File: src/rtl/snes_pkg.sv
// Shared constants and FSM encoding for the SNES button event unit.
package snes_pkg;

  localparam int BTN_B      = 0;
  localparam int BTN_Y      = 1;
  localparam int BTN_SELECT = 2;
  localparam int BTN_START  = 3;
  localparam int BTN_UP     = 4;
  localparam int BTN_DOWN   = 5;
  localparam int BTN_LEFT   = 6;
  localparam int BTN_RIGHT  = 7;
  localparam int BTN_A      = 8;
  localparam int BTN_X      = 9;
  localparam int BTN_L      = 10;
  localparam int BTN_R      = 11;

  localparam int EVT_W      = 5;
  localparam int IDX_W      = 4;
  localparam int WAIT_LIMIT = 8;

  typedef enum logic [2:0] {
    S_IDLE,
    S_REQ,
    S_WAIT,
    S_READ,
    S_FILT,
    S_SCAN
  } fsm_t;

endpackage

File: src/rtl/snes_evt_fifo.sv
// Synchronous event FIFO; push accepted when full if a pop lands in the same cycle.
module snes_evt_fifo #(
  parameter int DEPTH = 8,
  parameter int WIDTH = 5
) (
  input  logic             clk,
  input  logic             rst,
  input  logic             push,
  input  logic [WIDTH-1:0] din,
  input  logic             pop,
  output logic [WIDTH-1:0] dout,
  output logic             full,
  output logic             empty
);

  localparam int AW = $clog2(DEPTH);

  logic [WIDTH-1:0] mem [DEPTH];
  logic [AW-1:0]    wp;
  logic [AW-1:0]    rp;
  logic [AW:0]      cnt;
  logic             do_push;
  logic             do_pop;

  assign empty   = (cnt == '0);
  assign full    = (cnt == (AW+1)'(DEPTH));
  assign do_pop  = pop & ~empty;
  assign do_push = push & (~full | do_pop);
  assign dout    = empty ? '0 : mem[rp];

  always_ff @(posedge clk) begin
    if (do_push) mem[wp] <= din;
  end

  always_ff @(posedge clk or negedge rst) begin
    if (!rst) begin
      wp  <= '0;
      rp  <= '0;
      cnt <= '0;
    end else begin
      if (do_push) wp <= wp + 1'b1;
      if (do_pop)  rp <= rp + 1'b1;
      if (do_push && !do_pop)      cnt <= cnt + 1'b1;
      else if (!do_push && do_pop) cnt <= cnt - 1'b1;
    end
  end

endmodule

File: src/rtl/snes_button_events.sv
// Polls snes_gamepad, debounces the button word and queues press/release events.
module snes_button_events
  import snes_pkg::*;
#(
  parameter int POLL_CYCLES  = 1666667,
  parameter int STABLE_POLLS = 2,
  parameter int EVT_DEPTH    = 8,
  parameter int BUSY_TIMEOUT = 262144
) (
  input  logic             clk,
  input  logic             rst,
  input  logic             enable,
  output logic             pad_rd,
  input  logic             pad_busy,
  input  logic [15:0]      pad_buttons,
  output logic [15:0]      state,
  output logic             evt_valid,
  input  logic             evt_ready,
  output logic [EVT_W-1:0] evt_data,
  output logic             overflow,
  input  logic             ovf_clr,
  output logic             timeout_err
);

  localparam int TW = $clog2(POLL_CYCLES);

  logic [TW-1:0]    timer;
  logic             tick;
  fsm_t             st;
  logic [31:0]      cyc;
  logic [15:0]      sample;
  logic [15:0]      cand;
  logic [15:0]      diff;
  logic [15:0]      nw;
  logic [2:0]       scnt;
  logic [2:0]       ncnt;
  logic [IDX_W-1:0] idx;
  logic             push;
  logic             pop;
  logic             full;
  logic             empty;
  logic             drop;
  logic [EVT_W-1:0] din;

  assign tick = enable && (timer == TW'(POLL_CYCLES - 1));

  always_ff @(posedge clk or negedge rst) begin
    if (!rst)        timer <= '0;
    else if (tick)   timer <= '0;
    else if (enable) timer <= timer + 1'b1;
  end

  assign evt_valid = ~empty;
  assign pop       = evt_valid & evt_ready;
  assign push      = (st == S_SCAN) && diff[idx];
  assign din       = {nw[idx], idx};
  assign drop      = push && full && !pop;

  // Count a repeated sample up to the threshold; any change restarts at 1.
  always_comb begin
    ncnt = 3'd1;
    if (sample == cand)
      ncnt = (scnt == 3'(STABLE_POLLS)) ? scnt : scnt + 3'd1;
  end

  always_ff @(posedge clk or negedge rst) begin
    if (!rst) begin
      st          <= S_IDLE;
      pad_rd      <= 1'b0;
      cyc         <= '0;
      sample      <= '0;
      cand        <= '0;
      diff        <= '0;
      nw          <= '0;
      scnt        <= '0;
      idx         <= '0;
      state       <= '0;
      overflow    <= 1'b0;
      timeout_err <= 1'b0;
    end else begin
      pad_rd <= 1'b0;
      if (ovf_clr) begin
        overflow    <= 1'b0;
        timeout_err <= 1'b0;
      end
      if (drop) overflow <= 1'b1;
      unique case (st)
        S_IDLE: begin
          if (tick) begin
            st     <= S_REQ;
            pad_rd <= 1'b1;
          end
        end
        S_REQ: begin
          st  <= S_WAIT;
          cyc <= '0;
        end
        S_WAIT: begin
          if (pad_busy) begin
            st  <= S_READ;
            cyc <= '0;
          end else if (cyc == 32'(WAIT_LIMIT - 1)) begin
            timeout_err <= 1'b1;
            st          <= S_IDLE;
          end else begin
            cyc <= cyc + 1'b1;
          end
        end
        S_READ: begin
          if (!pad_busy) begin
            sample <= ~pad_buttons;
            st     <= S_FILT;
          end else if (cyc == 32'(BUSY_TIMEOUT - 1)) begin
            timeout_err <= 1'b1;
            st          <= S_IDLE;
          end else begin
            cyc <= cyc + 1'b1;
          end
        end
        S_FILT: begin
          cand <= sample;
          scnt <= ncnt;
          if (ncnt == 3'(STABLE_POLLS) && sample != state) begin
            diff <= sample ^ state;
            nw   <= sample;
            idx  <= '0;
            st   <= S_SCAN;
          end else begin
            st <= S_IDLE;
          end
        end
        S_SCAN: begin
          idx <= idx + 1'b1;
          if (idx == 4'd15) begin
            state <= nw;
            st    <= S_IDLE;
          end
        end
        default: st <= S_IDLE;
      endcase
    end
  end

  snes_evt_fifo #(
    .DEPTH (EVT_DEPTH),
    .WIDTH (EVT_W)
  ) u_fifo (
    .clk   (clk),
    .rst   (rst),
    .push  (push),
    .din   (din),
    .pop   (pop),
    .dout  (evt_data),
    .full  (full),
    .empty (empty)
  );

endmodule
File: config.mk
export PLATFORM = ihp-sg13g2
export DESIGN_NAME = snes_button_events
export DESIGN_NICKNAME = d
export VERILOG_FILES = /design/src/rtl/snes_pkg.sv /design/src/rtl/snes_evt_fifo.sv /design/src/rtl/snes_button_events.sv
export SDC_FILE = /design/constraint.sdc
export NUM_CORES = 1
export LEC_CHECK = 0
export BUFFER_PORTS_ARGS = -buffer_cell sg13g2_buf_2
export CAP_MARGIN = 20
export CORE_MARGIN = 35
export CORE_UTILIZATION = 45
export DETAILED_ROUTE_END_ITERATION = 7
export PLACE_DENSITY_LB_ADDON = 0.25
export SYNTH_ARGS = -nofsm -noshare
export SYNTH_HDL_FRONTEND = slang
export SYNTH_HIERARCHICAL = 1
export SYNTH_SLANG_ARGS = --single-unit
File: constraint.sdc
create_clock -name clk -period 5.3 [get_ports clk]
set_input_delay 0.265 -clock clk [delete_from_list [all_inputs] [get_ports clk]]
set_output_delay 0.265 -clock clk [all_outputs]
set_load 0.02 [all_outputs]
==> summary.md <==
| Metric | Value |
|---|---|
| Slew Viols, Final | 0 |
| Row count | 52 |
| Placed insts | 1,004 |
| Routability cong. | 0.480 |
| Largest cells by area after synthesis | dfrbpq_1 (53%), mux2_1 (12%), o21ai_1 (3.4%) |
| Worst Hold End | sample[0]$_DFFE_PN0P_ |
| Combinational share of power | 0.089 |
| Dpl hpwl | 22,900 um |
| Initial Utilization | 0.459 |
| Setup TNS | 0 ps |
| WP buf/inv | 3 |
| Sequential-to-total area share from yosys stat | 0.533 |
| Largest net degree at the start of global routing | 17 |
| Status | finished with violations |
| Multi-input logic area | 7590 um^2 |
| # setup viols final | 0 |
| Most frequent CP cell | buf_1 |
| Period utilization | 0.392 |
| Switching part of the total | 0.182 |
| Post-CTS Resized | 0 |
| Crit path largest cell delay | 400 ps |
| Final Critical Period | 2080 ps |
| Register area | 9600 um^2 |
| Die ar. | 73,000 um^2 |
| ANT nets after route | 0 |
| Hold Fails Final Rpt | 0 |
| Total Routed Length | 30,300 um |
| Core Region | 39,200 um^2 |
| Hold Path Class | in -> reg |
| WL/cell | 28.5 um |
| Slew @ Worst Pin | 431 ps |
| Final std cells w/o fill | 1,064 |
| Reg power frac | 0.556 |
| Top-area cell type share of the netlist area | 0.533 |
| Post-synth cell types | 41 |
| Vias | 6,766 |
| Pwr/cell area | 188 nW/um^2 |
| CTS tree | built |
| Avg Vias per Cell | 6.36 |
| P&R area growth vs syn | 11.8% |
| Grt total ovfl | 0 |
| Synth Cell Area | 18,000 um^2 |
| Top post-synthesis cells by count | dfrbpq_1 (196), mux2_1 (116), nand2_1 (71), o21ai_1 (68), nor2_1 (45) |
| FILL cells | 2,132 |
| R2R Setup Slk | 3220 ps |
| Chip width | 270 um |
| P_sw | 689 uW |
| Failing checks | max-fanout violations |
| Max-fanout violation count | 1 |
| Syn Area/Cell | 19.8 um^2 |
| Int Power | 3100 uW |
| Synth Instances | 909 |
| CTS buffer count | 49 |
| FF+latch count, synth | 196 |
| Clock latency on the worst-skew pair | 370 ps |
| Share of layout cells above drive strength 1 | 0.102 |
| Initial antenna violation count | 0 |
| Critical path required time | 5530 ps |
| Antenna fix cells | 0 |
| Critical hold path startpoint | pad_buttons[0] |
| Number of global-route vias before repair | 7,253 |
| Yosys top cell by area | dfrbpq_1 |
| Worst hold margin | 30.0 ps |
| R2R Path End | cyc[2]$_DFFE_PN0P_ |
| Peak VDD IR | 0.00243 V |
| Maximum clock path buffer count | 3 |
| Top Ports | 47 |
| Fin Clk Skew | 5.57 ps |
| R2R depth | 9 |
| Clock transition at the registers of the reported paths | 30 ps |
| Tap Cells | 0 |
| Relative slew slack | 0.828 |
| PortBufs | 46 |
| RR Startpoint | cyc[10]$_DFFE_PN0P_ |
| Total of max-cap violations | 0 |
| Gr usage total | 0.0555 |
| Most frequent cell after synthesis | dfrbpq_1 |
| Clk pwr share | 0.355 |
| Max frequency | 481 MHz |
| DR iter-0 viols | 274 |
| Worst path top cell family by delay | simple AND/OR/NAND/NOR gates |
| Root buffer cell | buf_8 |
| Primary FF master, synth | dfrbpq_1 |
| CTS H-tree lvls | 5 |
| Crit start category | flip-flop |
| RSZ-0062 raised after global routing | false |
| Worst path cell trace | and3_2, and3_1, nand4_1, a221oi_1, buf_1, buf_1, buf_1, or3_1, a21oi_1 |
| Critical path class | reg -> reg |
| Yosys warning total | 4 |
| Hold depth | 2 |
| DRT Pass-1 Iters | 4 |
| Post-CTS setup buffer count | 0 |
| Die height | 270 um |
| CTS sink count | 196 |
| Post-route DRC | 0 |
| Critical path's slowest cell | a221oi_1 |
| Fin nets | 1,084 |
| Crit. End Element | flip-flop |
| Leakage power | 1.32 uW |
| Arr. time, crit path | 2310 ps |
| First-pass GRT wire length | 48,600 um |
| CP max FO | 8 |
-- registers in the layout (all words and copies together) (netlist names), 16 cells and up --
signal,cells
cyc,32
timer,21
diff,16
u_fifo/mem,40
sample,16
nw,16
state,16
cand,16
-- cell families (layout without fill, tap and decap cells) --
kind of cell	count (synthesis)	count (layout)	synth area share
multiplexers	128	128	0.140
other	1	40	0.000403
XOR/XNOR	65	65	0.0523
AND/OR/NAND/NOR	321	321	0.164
buffers and inverters	80	196	0.0457
flip-flops	196	196	0.533
AO/OA/AOI/OAI	118	118	0.0650
-- cell type report --
class	count	share of cell area
clock buffer	49	0.0746
clock inverter	4	0.00108
inverter	21	0.00576
multi-input combinational	632	0.377
sequential	196	0.476
tie	40	0.0144
timing repair buffer	122	0.0512
-- routing by layer --
layer	vias to the layer above	track usage	routed length (um)
Metal4	0	0	209
Metal3	46	0.0893	13300
Metal5	-	0	0
Metal1	3622	-	-
Metal2	3098	0.138	16800
-- worst reg2reg max path: stages (launching register included) --
cell      delay (ps)
dfrbpq_1         220
and3_2           180
and3_1           200
nand4_1          150
a221oi_1         400
buf_1            230
buf_1            200
buf_1            190
or3_1            120
a21oi_1           50
-- how the worst max path moves through the flow --
stage / start / to / cells after the start
3_3_place_gp: idx[2]$_DFFE_PN0P_ / u_fifo/mem[2][0]$_DFFE_PP_ / 7
6_report: cyc[10]$_DFFE_PN0P_ / cyc[2]$_DFFE_PN0P_ / 9
5_1_grt: cyc[8]$_DFFE_PN0P_ / cyc[2]$_DFFE_PN0P_ / 9
3_5_place_dp: cyc[10]$_DFFE_PN0P_ / cyc[2]$_DFFE_PN0P_ / 9
2_1_floorplan: idx[2]$_DFFE_PN0P_ / u_fifo/mem[3][4]$_DFFE_PP_ / 10
4_1_cts: cyc[10]$_DFFE_PN0P_ / cyc[2]$_DFFE_PN0P_ / 9
-- power groups by stage --
stage	Combinational, uW	Sequential, uW	Clock [uW]
2_1_floorplan	226	2110	0
3_3_place_gp	330	2120	0
3_5_place_dp	335	2120	0
4_1_cts	338	2100	1360
5_1_grt	378	2110	1420
6_report	338	2100	1340
-- cell usage in the layout, fill, tap and decap left out, types with 17 or more instances in the layout --
cell type,n
buf_8,33
o21ai_1,68
nand2b_1,30
xnor2_1,27
buf_2,46
nor2_1,45
nor4_1,19
nand3_1,30
nor3_1,29
tiehi,40
xor2_1,38
mux2_1,116
dfrbpq_1,196
nand4_1,17
buf_1,69
nand2_1,71
inv_1,24
-- repair_timing --
item                                   4_1_cts  5_1_grt
endpoints found under the hold margin        0        7
setup endpoints to repair                    0        0
hold buffers                                 0        7
-- per-stage QoR --
step           power [uW]  utilization  setup slack, ps  area, um^2
5_1_grt              3910        0.514             2990       20200
4_1_cts              3800        0.511             3220       20000
3_5_place_dp         2460        0.472             3240       18500
2_1_floorplan        2330            -             3570       18300
6_report             3790        0.514             3220       20200
3_3_place_gp         2450        0.472             3280       18500
Power figures use the tool's default switching activity.
